The PDK used here is ASAP7 with modified .lib files: the timing, capacitance and power values were changed, while the .lef, .gds and wire RC files are unchanged. All results below are for the modified .lib, and differ from what the original PDK gives.

**src/rtl/msff_mon_pkg.sv**
```systemverilog
// Shared types and defaults for the MS flip-flop output monitor.
// Latency: n/a (declarations only).
// Backpressure: n/a.
package msff_mon_pkg;

    typedef enum logic [1:0] {
        ST_UNKNOWN = 2'b00,
        ST_SET     = 2'b01,
        ST_RST     = 2'b10,
        ST_FAULT   = 2'b11
    } state_t;

    localparam int CNT_W_DEF     = 8;
    localparam int FAULT_CYC_DEF = 3;
    // Wide enough for the largest legal FAULT_CYC (15).
    localparam int RUN_W         = 4;

    // A latch output pair is meaningful only when Q and Q_L disagree.
    function automatic logic pair_valid(input logic q, input logic ql);
        return q != ql;
    endfunction

endpackage

```
**src/rtl/msff_monitor_if.sv**
```systemverilog
// Bundle of flip-flop inputs, clear strobe and monitor results.
// Latency: n/a (wiring only).
// Backpressure: none; the monitor is a pure observer.
interface msff_monitor_if
    import msff_mon_pkg::*;
#(
    parameter int CNT_W = CNT_W_DEF
);
    logic             Q_IN;
    logic             Q_L_IN;
    logic             CLR_CNT;
    logic             RISE_PULSE;
    logic             FALL_PULSE;
    logic [CNT_W-1:0] SET_CNT;
    logic [CNT_W-1:0] RST_CNT;
    logic [1:0]       STATE;
    logic             FAULT;
    logic             SAT;

    // Stimulus / flip-flop side.
    modport master (
        output Q_IN, Q_L_IN, CLR_CNT,
        input  RISE_PULSE, FALL_PULSE, SET_CNT, RST_CNT, STATE, FAULT, SAT
    );

    // Monitor side.
    modport slave (
        input  Q_IN, Q_L_IN, CLR_CNT,
        output RISE_PULSE, FALL_PULSE, SET_CNT, RST_CNT, STATE, FAULT, SAT
    );
endinterface

```
**src/rtl/msff_monitor_sync2.sv**
```systemverilog
// One-bit two-flop synchronizer for a signal from a foreign clock domain.
// Latency: 2 CLK cycles; resets to 0.
// Backpressure: none.
module msff_monitor_sync2 (
    input  logic CLK,
    input  logic RST,
    input  logic d_i,
    output logic q_o
);
    logic meta_q;
    logic sync_q;

    // Two back-to-back flops give the first one a full cycle to resolve.
    always_ff @(posedge CLK or posedge RST) begin
        if (RST) begin
            meta_q <= 1'b0;
            sync_q <= 1'b0;
        end else begin
            meta_q <= d_i;
            sync_q <= meta_q;
        end
    end

    assign q_o = sync_q;
endmodule

```
**src/rtl/msff_monitor.sv**
```systemverilog
// Classifies a master-slave SR flip-flop's Q/Q_L pair, pulses and counts edges, flags persistent illegal pairs.
// Latency: input to outputs 2 CLK edges (3 with MSFF_MON_SYNC_EN defined, which adds a 2-flop synchronizer).
// Backpressure: none; observes every cycle, CLR_CNT acts on the edge it is sampled.
module msff_monitor
    import msff_mon_pkg::*;
#(
    parameter int CNT_W     = CNT_W_DEF,
    parameter int FAULT_CYC = FAULT_CYC_DEF
) (
    input  logic         CLK,
    input  logic         RST,
    msff_monitor_if.slave mon
);
    localparam logic [RUN_W:0]   FAULT_LIM = (RUN_W+1)'(FAULT_CYC);
    localparam logic [CNT_W-1:0] CNT_MAX   = {CNT_W{1'b1}};

    logic q_s;
    logic ql_s;

`ifdef MSFF_MON_SYNC_EN
    // The synchronizer's second flop doubles as the sample register.
    msff_monitor_sync2 u_sync_q  (.CLK(CLK), .RST(RST), .d_i(mon.Q_IN),   .q_o(q_s));
    msff_monitor_sync2 u_sync_ql (.CLK(CLK), .RST(RST), .d_i(mon.Q_L_IN), .q_o(ql_s));
`else
    logic q_s_q;
    logic ql_s_q;

    // Single sample register: the flip-flop shares our clock.
    always_ff @(posedge CLK or posedge RST) begin
        if (RST) begin
            q_s_q  <= 1'b0;
            ql_s_q <= 1'b0;
        end else begin
            q_s_q  <= mon.Q_IN;
            ql_s_q <= mon.Q_L_IN;
        end
    end

    assign q_s  = q_s_q;
    assign ql_s = ql_s_q;
`endif

    state_t           state_q, state_d;
    logic [RUN_W-1:0] run_q, run_d;
    logic [CNT_W-1:0] set_cnt_q, set_cnt_d;
    logic [CNT_W-1:0] rst_cnt_q, rst_cnt_d;
    logic             rise_q, rise_d;
    logic             fall_q, fall_d;
    logic             fault_q, fault_d;
    logic             sat_q, sat_d;

    logic valid;
    logic run_hit;
    logic rise_ev;
    logic fall_ev;

    assign valid   = pair_valid(q_s, ql_s);
    // This invalid sample completes the run that latches FAULT.
    assign run_hit = ({1'b0, run_q} + 1'b1) >= FAULT_LIM;
    // Only a transition between two held states is an event; UNKNOWN acquisition is not.
    assign rise_ev = (state_q == ST_RST) && valid &&  q_s;
    assign fall_ev = (state_q == ST_SET) && valid && !q_s;

    // State register.
    always_ff @(posedge CLK or posedge RST) begin
        if (RST) state_q <= ST_UNKNOWN;
        else     state_q <= state_d;
    end

    // Next state: valid pairs select the held state, long invalid runs fault, FAULT is absorbing until cleared.
    always_comb begin
        state_d = state_q;
        if (state_q != ST_FAULT) begin
            if (valid)        state_d = q_s ? ST_SET : ST_RST;
            else if (run_hit) state_d = ST_FAULT;
        end
        if (mon.CLR_CNT && state_d == ST_FAULT) state_d = ST_UNKNOWN;
    end

    // Output next values: pulses, saturating counters, run counter; the clear wins on counters but not pulses.
    always_comb begin
        rise_d    = rise_ev;
        fall_d    = fall_ev;
        set_cnt_d = set_cnt_q;
        rst_cnt_d = rst_cnt_q;
        sat_d     = sat_q;
        fault_d   = fault_q || (state_d == ST_FAULT);
        run_d     = run_q;

        if (rise_ev) begin
            if (set_cnt_q == CNT_MAX) sat_d = 1'b1;
            else                      set_cnt_d = set_cnt_q + 1'b1;
        end
        if (fall_ev) begin
            if (rst_cnt_q == CNT_MAX) sat_d = 1'b1;
            else                      rst_cnt_d = rst_cnt_q + 1'b1;
        end

        if (state_q == ST_FAULT || valid || run_hit) run_d = '0;
        else                                         run_d = run_q + 1'b1;

        if (mon.CLR_CNT) begin
            set_cnt_d = '0;
            rst_cnt_d = '0;
            sat_d     = 1'b0;
            fault_d   = 1'b0;
            run_d     = '0;
        end
    end

    // Output and run-counter registers.
    always_ff @(posedge CLK or posedge RST) begin
        if (RST) begin
            rise_q    <= 1'b0;
            fall_q    <= 1'b0;
            set_cnt_q <= '0;
            rst_cnt_q <= '0;
            fault_q   <= 1'b0;
            sat_q     <= 1'b0;
            run_q     <= '0;
        end else begin
            rise_q    <= rise_d;
            fall_q    <= fall_d;
            set_cnt_q <= set_cnt_d;
            rst_cnt_q <= rst_cnt_d;
            fault_q   <= fault_d;
            sat_q     <= sat_d;
            run_q     <= run_d;
        end
    end

    assign mon.RISE_PULSE = rise_q;
    assign mon.FALL_PULSE = fall_q;
    assign mon.SET_CNT    = set_cnt_q;
    assign mon.RST_CNT    = rst_cnt_q;
    assign mon.STATE      = state_q;
    assign mon.FAULT      = fault_q;
    assign mon.SAT        = sat_q;
endmodule

```
**src/flat_wrapper.sv**
```systemverilog
// flat-port wrapper written by rule: the top's interface ports become plain ports
module msff_monitor_flat import msff_mon_pkg::*;
#(
    parameter int CNT_W     = CNT_W_DEF,
    parameter int FAULT_CYC = FAULT_CYC_DEF
)
  (CLK, RST, mon_Q_IN, mon_Q_L_IN, mon_CLR_CNT, mon_RISE_PULSE, mon_FALL_PULSE, mon_SET_CNT, mon_RST_CNT, mon_STATE, mon_FAULT, mon_SAT);
  msff_monitor_if #(.CNT_W(CNT_W)) mon_i ();
  input  logic CLK;
  input  logic RST;
  input wire logic [$bits(mon_i.Q_IN)-1:0] mon_Q_IN;
  input wire logic [$bits(mon_i.Q_L_IN)-1:0] mon_Q_L_IN;
  input wire logic [$bits(mon_i.CLR_CNT)-1:0] mon_CLR_CNT;
  output wire logic [$bits(mon_i.RISE_PULSE)-1:0] mon_RISE_PULSE;
  output wire logic [$bits(mon_i.FALL_PULSE)-1:0] mon_FALL_PULSE;
  output wire logic [$bits(mon_i.SET_CNT)-1:0] mon_SET_CNT;
  output wire logic [$bits(mon_i.RST_CNT)-1:0] mon_RST_CNT;
  output wire logic [$bits(mon_i.STATE)-1:0] mon_STATE;
  output wire logic [$bits(mon_i.FAULT)-1:0] mon_FAULT;
  output wire logic [$bits(mon_i.SAT)-1:0] mon_SAT;
  assign mon_i.Q_IN = mon_Q_IN;
  assign mon_i.Q_L_IN = mon_Q_L_IN;
  assign mon_i.CLR_CNT = mon_CLR_CNT;
  assign mon_RISE_PULSE = mon_i.RISE_PULSE;
  assign mon_FALL_PULSE = mon_i.FALL_PULSE;
  assign mon_SET_CNT = mon_i.SET_CNT;
  assign mon_RST_CNT = mon_i.RST_CNT;
  assign mon_STATE = mon_i.STATE;
  assign mon_FAULT = mon_i.FAULT;
  assign mon_SAT = mon_i.SAT;
  msff_monitor #(.CNT_W(CNT_W), .FAULT_CYC(FAULT_CYC)) u_core (.CLK(CLK), .RST(RST), .mon(mon_i));
endmodule
```
**config.mk**
```make
export PLATFORM = asap7
export DESIGN_NAME = msff_monitor_flat
export DESIGN_NICKNAME = d
export VERILOG_FILES = /design/src/rtl/msff_mon_pkg.sv /design/src/rtl/msff_monitor_if.sv /design/src/rtl/msff_monitor_sync2.sv /design/src/rtl/msff_monitor.sv /design/src/flat_wrapper.sv
export SDC_FILE = /design/constraint.sdc
export NUM_CORES = 1
export LEC_CHECK = 0
export BUFFER_PORTS_ARGS = -buffer_cell BUFx2_ASAP7_75t_R
export CORE_ASPECT_RATIO = 0.75
export CORE_MARGIN = 1.5
export CORE_UTILIZATION = 56
export CORNER = TC
export DETAILED_ROUTE_END_ITERATION = 10
export PLACE_DENSITY = 0.8
export SYNTH_ARGS = -nofsm -noshare
export SYNTH_HDL_FRONTEND = slang
export SYNTH_SLANG_ARGS = --single-unit
export TC_NLDM_LIB_FILES = /design/modified/asap7sc7p5t_AO_RVT_TT_nldm_211120.lib /design/modified/asap7sc7p5t_INVBUF_RVT_TT_nldm_220122.lib /design/modified/asap7sc7p5t_OA_RVT_TT_nldm_211120.lib /design/modified/asap7sc7p5t_SIMPLE_RVT_TT_nldm_211120.lib /design/modified/asap7sc7p5t_SEQ_RVT_TT_nldm_220123.lib
```
**constraint.sdc**
```tcl
# times in ps, capacitances in fF
create_clock -name CLK -period 225 [get_ports CLK]
set_clock_uncertainty 5 [all_clocks]
set_input_delay 11.25 -clock CLK [delete_from_list [all_inputs] [get_ports CLK]]
set_output_delay 11.25 -clock CLK [all_outputs]
set_load 1 [all_outputs]
```
**asap7_excerpts/config.mk**
```make
# From asap7/config.mk (excerpt)
# The design's config.mk overrides what is set with ?=.
export DONT_USE_CELLS          = *x1p*_ASAP7* *xp*_ASAP7*
export DONT_USE_CELLS          += SDF* ICG*
export IO_PLACER_H             ?= M4
export IO_PLACER_V             ?= M5
export PLACE_DENSITY ?= 0.60
export MIN_ROUTING_LAYER       ?= M2
export MIN_CLK_ROUTING_LAYER   ?= M4
export MAX_ROUTING_LAYER       ?= M7
```
**asap7_excerpts/tech.lef**
```lef
# From asap7/lef/asap7_tech_1x_201209.lef (excerpt)
LAYER M1
  TYPE ROUTING ;
  DIRECTION VERTICAL ;
  PITCH 0.036 ;
  WIDTH 0.018 ;
END M1
LAYER M2
  TYPE ROUTING ;
  DIRECTION HORIZONTAL ;
  WIDTH 0.018 ;
  PITCH 0.045 0.036 ;
END M2
LAYER M3
  TYPE ROUTING ;
  DIRECTION VERTICAL ;
  PITCH 0.036 ;
  WIDTH 0.018 ;
END M3
LAYER M4
  TYPE ROUTING ;
  DIRECTION HORIZONTAL ;
  PITCH 0.048 ;
  WIDTH 0.024 ;
END M4
LAYER M5
  TYPE ROUTING ;
  DIRECTION VERTICAL ;
  PITCH 0.048 ;
  WIDTH 0.024 ;
END M5
LAYER M6
  TYPE ROUTING ;
  DIRECTION HORIZONTAL ;
  PITCH 0.064 ;
  WIDTH 0.032 ;
END M6
LAYER M7
  TYPE ROUTING ;
  DIRECTION VERTICAL ;
  PITCH 0.064 ;
  WIDTH 0.032 ;
  TYPE ROUTING ;
  DIRECTION VERTICAL ;
END M7
# From asap7/lef/asap7sc7p5t_28_R_1x_220121a.lef (excerpt)
SITE asap7sc7p5t
  CLASS CORE ;
  SIZE 0.054 BY 0.270 ;
END asap7sc7p5t
```
**asap7_excerpts/setRC.tcl**
```tcl
# From asap7/setRC.tcl (excerpt)
# Resistance in kohm and capacitance in fF, per um of wire. Final timing uses extracted values instead.
set_layer_rc -layer M2 -resistance 4.62311E-02 -capacitance 1.84542E-01
set_layer_rc -layer M3 -resistance 3.63251E-02 -capacitance 1.53955E-01
set_layer_rc -layer M4 -resistance 2.03083E-02 -capacitance 1.89434E-01
set_layer_rc -layer M5 -resistance 1.93005E-02 -capacitance 1.71593E-01
set_layer_rc -layer M6 -resistance 1.18619E-02 -capacitance 1.76146E-01
set_layer_rc -layer M7 -resistance 1.25311E-02 -capacitance 1.47030E-01
set_wire_rc -signal -resistance 3.23151E-02 -capacitance 1.73323E-01
set_wire_rc -clock -resistance 5.13971E-02 -capacitance 1.44549E-01
```
**asap7_excerpts/modified/cells.lib**
```liberty
/* modified .lib: these are not the original PDK's values */
/* An excerpt, not the whole library; the values are the modified ones that the flow read. Cells:
   for some kinds of gate, the type with the most total area after synthesis. It also covers part of
   the worst setup path after layout. Some of that path's arcs have their delay table, with only the
   index points near the path's slews and loads. Where several tables fit an arc's edges, the
   slowest sets its delay; tables that set no delay on this path are left out. The other tables are
   samples, cut to their first index points. All files have the units and conditions of the first.
   Everything else is left out. */
/* /design/modified/asap7sc7p5t_AO_RVT_TT_nldm_211120.lib (modified) */
library (asap7sc7p5t_AO_RVT_TT_nldm_211120) {
  delay_model : table_lookup;
  capacitive_load_unit (1,ff);
  leakage_power_unit : "1pW";
  time_unit : "1ps";
  voltage_unit : "1V";
  input_threshold_pct_fall : 50;
  input_threshold_pct_rise : 50;
  nom_voltage : 0.7;
  output_threshold_pct_fall : 50;
  output_threshold_pct_rise : 50;
  slew_lower_threshold_pct_fall : 10;
  slew_lower_threshold_pct_rise : 10;
  slew_upper_threshold_pct_fall : 90;
  slew_upper_threshold_pct_rise : 90;
  lu_table_template (delay_template_7x7_x1) {
    variable_1 : input_net_transition;
    variable_2 : total_output_net_capacitance;
  }
  cell (AO21x1_ASAP7_75t_R) {
    area : 0.08748;
    leakage_power () {
      value : 50.9599;
    }
    pin (Y) {
      direction : output;
      function : "(A1 * A2) + (B)";
      timing () {
        related_pin : "B";
        timing_sense : positive_unate;
        timing_type : combinational;
        when : "(!A1 * A2)";
        cell_rise (delay_template_7x7_x1) {
          index_1 ("5, 10, 20");
          index_2 ("0.72, 1.44, 2.88");
          values ( \
            "9.76349, 11.9536, 16.0988", \
            "11.0154, 13.2098, 17.3649", \
            "13.1229, 15.324, 19.4876" \
          );
        }
      }
    }
    pin (A1) {
      direction : input;
      capacitance : 0.494862;
      rise_capacitance : 0.494862;
      fall_capacitance : 0.487256;
    }
    pin (A2) {
      direction : input;
      capacitance : 0.507318;
      rise_capacitance : 0.507318;
      fall_capacitance : 0.506953;
    }
    pin (B) {
      direction : input;
      capacitance : 0.507956;
      rise_capacitance : 0.502414;
      fall_capacitance : 0.507956;
    }
  }
}
/* /design/modified/asap7sc7p5t_INVBUF_RVT_TT_nldm_220122.lib (modified) */
library (asap7sc7p5t_INVBUF_RVT_TT_nldm_211120) {
  lu_table_template (delay_template_7x7_x1) {
    variable_1 : input_net_transition;
    variable_2 : total_output_net_capacitance;
  }
  power_lut_template (power_template_7x7_x1) {
    variable_1 : input_transition_time;
    variable_2 : total_output_net_capacitance;
  }
  cell (BUFx2_ASAP7_75t_R) {
    area : 0.0729;
    leakage_power () {
      value : 83.2199;
    }
    pin (Y) {
      direction : output;
      function : "A";
      timing () {
        related_pin : "A";
        timing_sense : positive_unate;
        timing_type : combinational;
        cell_rise (delay_template_7x7_x1) {
          index_1 ("5, 10, 20");
          index_2 ("1.44, 2.88");
          values ( \
            "16.4535, 19.6749", \
            "18.1807, 21.3344", \
            "21.3194, 24.4944" \
          );
        }
      }
    }
    pin (A) {
      direction : input;
      capacitance : 0.438109;
      rise_capacitance : 0.438109;
      fall_capacitance : 0.438069;
    }
  }
  cell (INVx1_ASAP7_75t_R) {
    area : 0.04374;
    leakage_power () {
      value : 18.4172;
    }
    pin (Y) {
      direction : output;
      function : "!A";
      internal_power () {
        related_pin : "A";
        rise_power (power_template_7x7_x1) {
          index_1 ("5, 10, 20");
          index_2 ("0.72, 1.44, 2.88");
          values ( \
            "0.18358, 0.188383, 0.191628", \
            "0.175518, 0.180049, 0.181437", \
            "0.172691, 0.175556, 0.18125" \
          );
        }
      }
    }
    pin (A) {
      direction : input;
      capacitance : 0.471145;
      rise_capacitance : 0.471145;
      fall_capacitance : 0.470932;
    }
  }
  cell (INVx2_ASAP7_75t_R) {
    area : 0.05832;
    pin (Y) {
      direction : output;
      function : "!A";
      timing () {
        related_pin : "A";
        timing_sense : negative_unate;
        timing_type : combinational;
        cell_rise (delay_template_7x7_x1) {
          index_1 ("20, 40");
          index_2 ("5.76, 11.52, 23.04");
          values ( \
            "13.0917, 20.2311, 34.5073", \
            "17.5211, 24.9481, 39.173" \
          );
        }
      }
    }
    pin (A) {
      direction : input;
      capacitance : 0.906536;
      rise_capacitance : 0.906536;
      fall_capacitance : 0.905624;
    }
  }
}
/* /design/modified/asap7sc7p5t_OA_RVT_TT_nldm_211120.lib (modified) */
library (asap7sc7p5t_OA_RVT_TT_nldm_211120) {
  lu_table_template (delay_template_7x7_x1) {
    variable_1 : input_net_transition;
    variable_2 : total_output_net_capacitance;
  }
  cell (OA211x2_ASAP7_75t_R) {
    area : 0.11664;
    leakage_power () {
      value : 60.2095;
    }
    pin (Y) {
      direction : output;
      function : "(A1 * B * C) + (A2 * B * C)";
      timing () {
        related_pin : "A1";
        timing_sense : positive_unate;
        timing_type : combinational;
        cell_rise (delay_template_7x7_x1) {
          index_1 ("5, 10, 20");
          index_2 ("1.44, 2.88, 5.76");
          values ( \
            "13.5456, 15.7013, 19.3005", \
            "14.2711, 16.4295, 20.0244", \
            "15.8647, 18.0153, 21.5997" \
          );
        }
      }
    }
    pin (A1) {
      direction : input;
      capacitance : 0.336783;
      rise_capacitance : 0.333355;
      fall_capacitance : 0.336783;
    }
    pin (A2) {
      direction : input;
      capacitance : 0.356667;
      rise_capacitance : 0.356489;
      fall_capacitance : 0.356667;
    }
    pin (B) {
      direction : input;
      capacitance : 0.27173;
      rise_capacitance : 0.27173;
      fall_capacitance : 0.267409;
    }
    pin (C) {
      direction : input;
      capacitance : 0.279073;
      rise_capacitance : 0.279073;
      fall_capacitance : 0.273141;
    }
  }
}
/* /design/modified/asap7sc7p5t_SIMPLE_RVT_TT_nldm_211120.lib (modified) */
library (asap7sc7p5t_SIMPLE_RVT_TT_nldm_211120) {
  lu_table_template (delay_template_7x7_x1) {
    variable_1 : input_net_transition;
    variable_2 : total_output_net_capacitance;
  }
  power_lut_template (power_template_7x7_x1) {
    variable_1 : input_transition_time;
    variable_2 : total_output_net_capacitance;
  }
  cell (AND3x1_ASAP7_75t_R) {
    area : 0.08748;
    leakage_power () {
      value : 41.3116;
    }
    pin (Y) {
      direction : output;
      function : "(A * B * C)";
    }
    pin (A) {
      direction : input;
      capacitance : 0.418726;
      rise_capacitance : 0.418262;
      fall_capacitance : 0.418726;
    }
    pin (B) {
      direction : input;
      capacitance : 0.392641;
      rise_capacitance : 0.392641;
      fall_capacitance : 0.384182;
    }
    pin (C) {
      direction : input;
      capacitance : 0.392126;
      rise_capacitance : 0.392126;
      fall_capacitance : 0.382887;
    }
  }
  cell (AND5x1_ASAP7_75t_R) {
    area : 0.11664;
    pin (Y) {
      direction : output;
      function : "(A * B * C * D * E)";
      timing () {
        related_pin : "D";
        timing_sense : positive_unate;
        timing_type : combinational;
        cell_rise (delay_template_7x7_x1) {
          index_1 ("10, 20, 40");
          index_2 ("5.76, 11.52");
          values ( \
            "37.9692, 52.5581", \
            "39.0865, 53.682", \
            "40.9944, 55.5881" \
          );
        }
      }
    }
    pin (A) {
      direction : input;
      capacitance : 0.365972;
      rise_capacitance : 0.364616;
      fall_capacitance : 0.365972;
    }
    pin (B) {
      direction : input;
      capacitance : 0.33204;
      rise_capacitance : 0.33204;
      fall_capacitance : 0.324456;
    }
    pin (C) {
      direction : input;
      capacitance : 0.331381;
      rise_capacitance : 0.331381;
      fall_capacitance : 0.322969;
    }
    pin (D) {
      direction : input;
      capacitance : 0.332403;
      rise_capacitance : 0.332403;
      fall_capacitance : 0.32324;
    }
    pin (E) {
      direction : input;
      capacitance : 0.358567;
      rise_capacitance : 0.358567;
      fall_capacitance : 0.348692;
    }
  }
  cell (NAND2x1_ASAP7_75t_R) {
    area : 0.08748;
    leakage_power () {
      value : 33.7571;
    }
    pin (Y) {
      direction : output;
      function : "(!A) + (!B)";
      timing () {
        related_pin : "A";
        timing_sense : negative_unate;
        timing_type : combinational;
        cell_rise (delay_template_7x7_x1) {
          index_1 ("5, 10");
          index_2 ("0.72, 1.44, 2.88");
          values ( \
            "9.75447, 12.5408, 17.9754", \
            "11.3669, 14.2448, 19.6612" \
          );
        }
      }
    }
    pin (A) {
      direction : input;
      capacitance : 0.841656;
      rise_capacitance : 0.841656;
      fall_capacitance : 0.810875;
    }
    pin (B) {
      direction : input;
      capacitance : 0.841781;
      rise_capacitance : 0.840517;
      fall_capacitance : 0.841781;
    }
  }
  cell (NOR2x1_ASAP7_75t_R) {
    area : 0.08748;
    leakage_power () {
      value : 30.3632;
    }
    pin (Y) {
      direction : output;
      function : "(!A * !B)";
      timing () {
        related_pin : "A";
        timing_sense : negative_unate;
        timing_type : combinational;
        cell_rise (delay_template_7x7_x1) {
          index_1 ("5, 10, 20");
          index_2 ("0.72, 1.44");
          values ( \
            "8.45149, 11.0064", \
            "9.82071, 12.3957", \
            "11.9946, 14.86" \
          );
        }
      }
    }
    pin (A) {
      direction : input;
      capacitance : 0.720979;
      rise_capacitance : 0.693895;
      fall_capacitance : 0.720979;
    }
    pin (B) {
      direction : input;
      capacitance : 0.73237;
      rise_capacitance : 0.73237;
      fall_capacitance : 0.730591;
    }
  }
  cell (OR4x1_ASAP7_75t_R) {
    area : 0.10206;
    leakage_power () {
      value : 35.5308;
    }
    pin (Y) {
      direction : output;
      function : "(A) + (B) + (C) + (D)";
      timing () {
        related_pin : "B";
        timing_sense : positive_unate;
        timing_type : combinational;
        cell_fall (delay_template_7x7_x1) {
          index_1 ("10, 20");
          index_2 ("5.76, 11.52");
          values ( \
            "36.5221, 49.1442", \
            "37.9161, 50.5293" \
          );
        }
      }
      internal_power () {
        related_pin : "D";
        rise_power (power_template_7x7_x1) {
          index_1 ("5, 10, 20");
          index_2 ("0.72, 1.44");
          values ( \
            "0.119282, 0.12419", \
            "0.115469, 0.120143", \
            "0.110546, 0.113943" \
          );
        }
      }
    }
    pin (A) {
      direction : input;
      capacitance : 0.417322;
      rise_capacitance : 0.417322;
      fall_capacitance : 0.414749;
    }
    pin (B) {
      direction : input;
      capacitance : 0.386298;
      rise_capacitance : 0.378752;
      fall_capacitance : 0.386298;
    }
    pin (C) {
      direction : input;
      capacitance : 0.383444;
      rise_capacitance : 0.37592;
      fall_capacitance : 0.383444;
    }
    pin (D) {
      direction : input;
      capacitance : 0.397062;
      rise_capacitance : 0.388354;
      fall_capacitance : 0.397062;
    }
  }
  cell (TIEHIx1_ASAP7_75t_R) {
    area : 0.04374;
    leakage_power () {
      value : 0.341965;
    }
    pin (H) {
      direction : output;
      function : "1";
    }
  }
  cell (XOR2x2_ASAP7_75t_R) {
    area : 0.16038;
    leakage_power () {
      value : 134.005;
    }
    pin (Y) {
      direction : output;
      function : "(A * !B) + (!A * B)";
      timing () {
        related_pin : "A";
        timing_sense : positive_unate;
        timing_type : combinational;
        when : "!B";
        cell_rise (delay_template_7x7_x1) {
          index_1 ("5, 10");
          index_2 ("1.44, 2.88, 5.76");
          values ( \
            "18.8138, 22.0046, 27.473", \
            "19.7991, 22.9876, 28.4559" \
          );
        }
      }
    }
    pin (A) {
      direction : input;
      capacitance : 0.755086;
      rise_capacitance : 0.688101;
      fall_capacitance : 0.755086;
    }
    pin (B) {
      direction : input;
      capacitance : 0.797065;
      rise_capacitance : 0.797065;
      fall_capacitance : 0.790756;
    }
  }
}
/* /design/modified/asap7sc7p5t_SEQ_RVT_TT_nldm_220123.lib (modified) */
library (asap7sc7p5t_SEQ_RVT_TT_nldm_220123) {
  lu_table_template (delay_template_7x7) {
    variable_1 : input_net_transition;
    variable_2 : total_output_net_capacitance;
  }
  power_lut_template (passive_power_template_7x1) {
    variable_1 : input_transition_time;
  }
  cell (DFFASRHQNx1_ASAP7_75t_R) {
    area : 0.37908;
    leakage_power () {
      value : 219.302;
    }
    pin (QN) {
      direction : output;
      function : "IQN";
      timing () {
        related_pin : "CLK";
        timing_sense : non_unate;
        timing_type : rising_edge;
        cell_rise (delay_template_7x7) {
          index_1 ("20, 40");
          index_2 ("2.88, 5.76");
          values ( \
            "44.1592, 53.0441", \
            "47.6708, 56.5583" \
          );
        }
      }
    }
    pin (CLK) {
      direction : input;
      capacitance : 0.324029;
      rise_capacitance : 0.324029;
      fall_capacitance : 0.322767;
      internal_power () {
        when : "(!D * !RESETN * !SETN * !QN)";
        rise_power (passive_power_template_7x1) {
          index_1 ("5, 10, 20");
          values ( \
            "0.333767, 0.330135, 0.324035" \
          );
        }
      }
    }
    pin (D) {
      direction : input;
      capacitance : 0.393175;
      rise_capacitance : 0.393175;
      fall_capacitance : 0.391128;
    }
    pin (RESETN) {
      direction : input;
      capacitance : 0.517853;
      rise_capacitance : 0.517853;
      fall_capacitance : 0.516127;
    }
    pin (SETN) {
      direction : input;
      capacitance : 0.755615;
      rise_capacitance : 0.754068;
      fall_capacitance : 0.755615;
    }
    ff (IQN,IQNN) {
      clear : "!SETN";
      clocked_on : "CLK";
      next_state : "!D";
      preset : "!RESETN";
    }
  }
}
```
# results with the modified .lib
# Use of the excerpt's cells after synthesis
[synth_cell_usage]
columns = ["lib_cell", "count", "area_um2"]
rows = [
  ["DFFASRHQNx1", 26, 9.856],
  ["INVx1", 29, 1.268],
  ["OR4x1", 9, 0.919],
  ["AND3x1", 10, 0.875],
  ["BUFx2", 12, 0.875],
  ["AO21x1", 9, 0.787],
  ["NOR2x1", 9, 0.787],
  ["OA211x2", 5, 0.583],
  ["AND5x1", 3, 0.350],
  ["NAND2x1", 4, 0.350],
  ["INVx2", 3, 0.175],
  ["XOR2x2", 1, 0.160],
  ["TIEHIx1", 1, 0.044],
  ["types not in the excerpt (11)", 38, 4.359],
  ["all cells", 159, 21.389],
]

# Slew, load and delay along the final worst setup path
# Loads are pin plus wire capacitance. Wire resistance can move a delay away from a plain table lookup.
[layout_launch]
kind = "register to register"
launch_clk_at_ps = 43.9
[layout_arcs]
columns = ["lib_cell", "pins", "edges", "wire_delay_in_ps", "input_transition_ps", "fanout", "load_cap_fF", "arc_delay_ps", "out_arrival_ps"]
rows = [
  ["DFFASRHQNx1", "CLK to QN", "rise to rise", 0.0, 31.3, 6, 3.73, 48.6, 92.6],
  ["INVx1", "A to Y", "rise to fall", 0.3, 30.1, 4, 2.34, 12.1, 105.0],
  ["OR4x1", "B to Y", "fall to fall", 0.1, 14.5, 9, 5.93, 36.8, 141.9],
  ["INVx2", "A to Y", "fall to rise", 1.4, 33.3, 7, 5.88, 16.0, 159.2],
  ["AND5x1", "D to Y", "rise to rise", 0.6, 20.8, 1, 0.57, 26.0, 185.8],
  ["AO21x1", "B to Y", "rise to rise", 0.0, 9.8, 1, 0.70, 10.9, 196.7],
]
[layout_capture]
arrival_ps = 196.8
t_required_ps = 253.5
setup_slack_ps = 56.7

# results with the modified .lib
==> key figures <==
Run status
  – Status: finished clean

Power and ir drop
  – Total internal power: about 0.00019 W
  – P_sw: between 0.00006 and 0.00007 W
  – Switching part of the total power: 26.11%
  – Sequential Power Share: roughly 51%
  – Leakage power: a little under 9 nW
  – Combinational power share: 27.3%
  – Clock network fraction of total power: around 22%
  – PwrDens: between 10,000 and 15,000 mW/mm^2
  – Max IR drop VDD: around 3400 uV

Clock tree
  – Clk slew on worst S/H paths: around 31 ps
  – CTS root buffer: BUFx2
  – Clk sinks: 26
  – H-tree depth: 1
  – CTS tree: done
  – CTS-repair resized insts: 0
  – CTS max path bufs: 2
  – Clock latency on the worst-skew pair: ~44 ps
  – CTS Buf Count: 3

Synthesis
  – Share of the synthesized area in the top cell type: 46.08%
  – Main combinational cell family by area after synthesis: simple AND/OR/NAND/NOR gates
  – Yosys cell types: 24
  – Seq/Total Area, Yosys: 46.08%
  – Avg Synthesized Cell Area: about 0.13 sq um
  – Flops & latches, synth: 26
  – Synth Flop Type: DFFASRHQNx1
  – Xor-xnor portion of the synthesized cell area: less than 1%
  – Synth cell count leaders: INVx1, DFFASRHQNx1, BUFx2
  – Async SR Flop Fraction: between 90% and 100%
  – Cell Area, Synth: roughly 21 sq um
  – Count leader, synth: INVx1
  – YS warnings: 1
  – Ranking of synthesized cells by area: DFFASRHQNx1, INVx1, OR4x1, AND3x1, BUFx2
  – Post-synthesis instance total: between 150 and 200
  – Complex-gate fraction of the synthesized area: between 10% and 20%
  – Post-synthesis simple-gate area fraction: 25.22%
  – Area leader, netlist: DFFASRHQNx1
  – Post-synthesis adder-cell area fraction: 0%

Timing
  – Slew HR: between 60 and 70%
  – Max Fclk: between 5 and 6 GHz
  – Final Cycle Share: about three quarters
  – RSZ-0062 raised after global routing: false
  – Final worst slack: around 57 ps
  – Final hold violations: 0
  – Setup Total Neg Slack: 0 ps
  – Fin. max-slew vios: 0
  – Worst slew pin tran: between 100 and 150 ps
  – Fin crit period: approximately 170 ps
  – Endpoints failing setup: 0
  – Worst hold margin: 6.137 ps

Critical path
  – CP max FO: 9
  – Worst Path Arrival: 197 ps
  – Crit end category: flop
  – CP Launch Type: flop
  – Buf/Inv on CP: 2
  – Slowest cell on crit path: DFFASRHQNx1
  – Crit-path max cell delay: roughly 49 ps
  – Crit-path cells: INVx1 -> OR4x1 -> INVx2 -> AND5x1 -> AO21x1
  – CP delay by family, top: simple AND/OR/NAND/NOR gates
  – Worst EP required: roughly 250 ps
  – Kind of critical path: reg -> reg

Placement
  – Placed Cells: roughly 230
  – Post-placement worst setup slack: ~60 ps
  – Port Buffers: 26
  – Hpwl dp: 302 microns
  – Gpl congestion: between 0.5 and 0.6

Floorplanning
  – Starting Density: a little under 60%
  – Placement row count: 19
  – Top-Level Pins: 27
  – Die width: 10.14 microns
  – DIE AREA: between 80 and 90 sq um
  – Die height: between 8 and 9 microns
  – Core Footprint: about 36 sq um

Run
  – Max_cap viols: 0

Global routing
  – Grt ovf: 0
  – Vias in the first global route: 1,486
  – Largest net degree at the start of global routing: 27
  – First-pass GRT wire length: ~700 microns
  – Total track usage: around 6.3%

Layout
  – Register Area: 9.856 sq um
  – Nets: around 210
  – Area of the multi-input gates: about 8.7 sq um
  – Final non-filler cell total: 244
  – Ant. Diodes: 0
  – Layout fillers: 200
  – Syn-to-layout area delta: 17.18%
  – Share of layout cells above drive strength 1: around 28%

Route
  – Drt first pass iters: 4
  – M4 WL: approximately 43 microns
  – Drt drc: 0
  – Vias per Instance: 6.320
  – Total number of vias: 1,542
  – Routed wl M3: around 200 microns
  – Initial DRC count: 35
  – M2 WL: around 150 microns
  – WL per Instance: ~1.7 microns
  – Final antenna-violating net count: 0
  – Total Routed Length: about 400 microns

Min path
  – Min-delay worst type: in -> async
-- flip-flops by register name (all words and copies together) (netlist names), 2 cells and up --
| name | cells |
|---|---|
| u_core.mon.SET_CNT | 8 |
| u_core.mon.RST_CNT | 8 |
| u_core.mon.STATE | 2 |
| u_core.run_q | 2 |
-- cells by family after synthesis --
| group | after synthesis |
|---|---|
| buffers and inverters | 49 |
| other | 1 |
| XOR/XNOR | 1 |
| AO/OA/AOI/OAI | 25 |
| AND/OR/NAND/NOR | 57 |
| flip-flops | 26 |
-- power by group through the flow --
stage | Sequential, W | Clock [W] | Combinational [W]
floorplan | 0.000131 | 0 | 0.0000501
global placement | 0.000132 | 0 | 0.0000634
detailed placement | 0.000133 | 0 | 0.0000644
CTS | 0.000129 | 0.0000566 | 0.0000690
global route | 0.000130 | 0.0000595 | 0.0000729
finish | 0.000129 | 0.0000553 | 0.0000692
-- placed cells by master (no fill, tap or decap) --
cell type     n
OR2x2         5
OA211x2       5
INVx1        29
AOI211x1      2
AND3x1       10
TIEHIx1      26
OAI21x1       3
DFFASRHQNx1  26
NAND3x1       1
AO31x2        3
BUFx2        39
INVx2         3
NOR2x1        9
OR3x1        10
NAND2x1       4
AOI21x1       3
AND5x1        3
AND2x2        2
OR5x1         4
XOR2x2        1
AO21x1        9
OR4x1         9
-- tightest hold or removal path: stages --
cell and delay, ps:
BUFx2 14, BUFx2 16, INVx1 38
-- repair_timing --
action	in CTS	in global routing
setup buffers	0	0
setup endpoints to repair	0	0
hold endpoints to repair	36	1
hold buffers	9	1
-- path summary, 6_finish.rpt --
| kind | from | to | slack (ps) | cells after the start |
|---|---|---|---|---|
| max | u_core.ql_s$_DFF_PP0_ | u_core.mon.SET_CNT[2]$_DFFE_PP0P_ | 57 | 5 |
| min | RST | u_core.mon.RISE_PULSE$_DFF_PP0_ | 6 | 3 |
| max reg2reg | u_core.ql_s$_DFF_PP0_ | u_core.mon.SET_CNT[2]$_DFFE_PP0P_ | 57 | 5 |
| min reg2reg | u_core.mon.SET_CNT[7]$_DFFE_PP0P_ | u_core.mon.SET_CNT[7]$_DFFE_PP0P_ | 32 | 1 |
| max in group asynchronous | RST | u_core.mon.SET_CNT[4]$_DFFE_PP0P_ | 188 | 3 |
| min in group CLK | mon_Q_L_IN | u_core.ql_s$_DFF_PP0_ | 12 | 4 |
-- stage by stage --
stage / area (sq um) / utilization (%) / power [W]
finish: 25.06 / 69.06 / 0.0002537
global route: 25.06 / 69.06 / 0.0002621
CTS: 24.99 / 68.86 / 0.0002546
detailed placement: 24.12 / 66.45 / 0.0001973
global placement: 24.12 / 66.45 / 0.0001958
floorplan: 22.48 / - / 0.0001812
-- routing by layer --
metal | share of wire [%] | GRT usage (%)
M3 | 50 | 13.06
M4 | 11 | 2.578
M2 | 36 | 13.05
M6 | 0 | 0
M5 | 3.5 | 1.740
M7 | 0 | 0
-- final cells by class --
class / instances / share of cell area (%)
clock buffers: 3 / 0.8726
inverters: 32 / 5.759
multi-input cells: 83 / 34.61
flip-flops and latches: 26 / 39.33
well taps: 38 / 4.421
tie cells: 26 / 4.538
repair buffers: 36 / 10.47
Power figures use the tool's default switching activity.
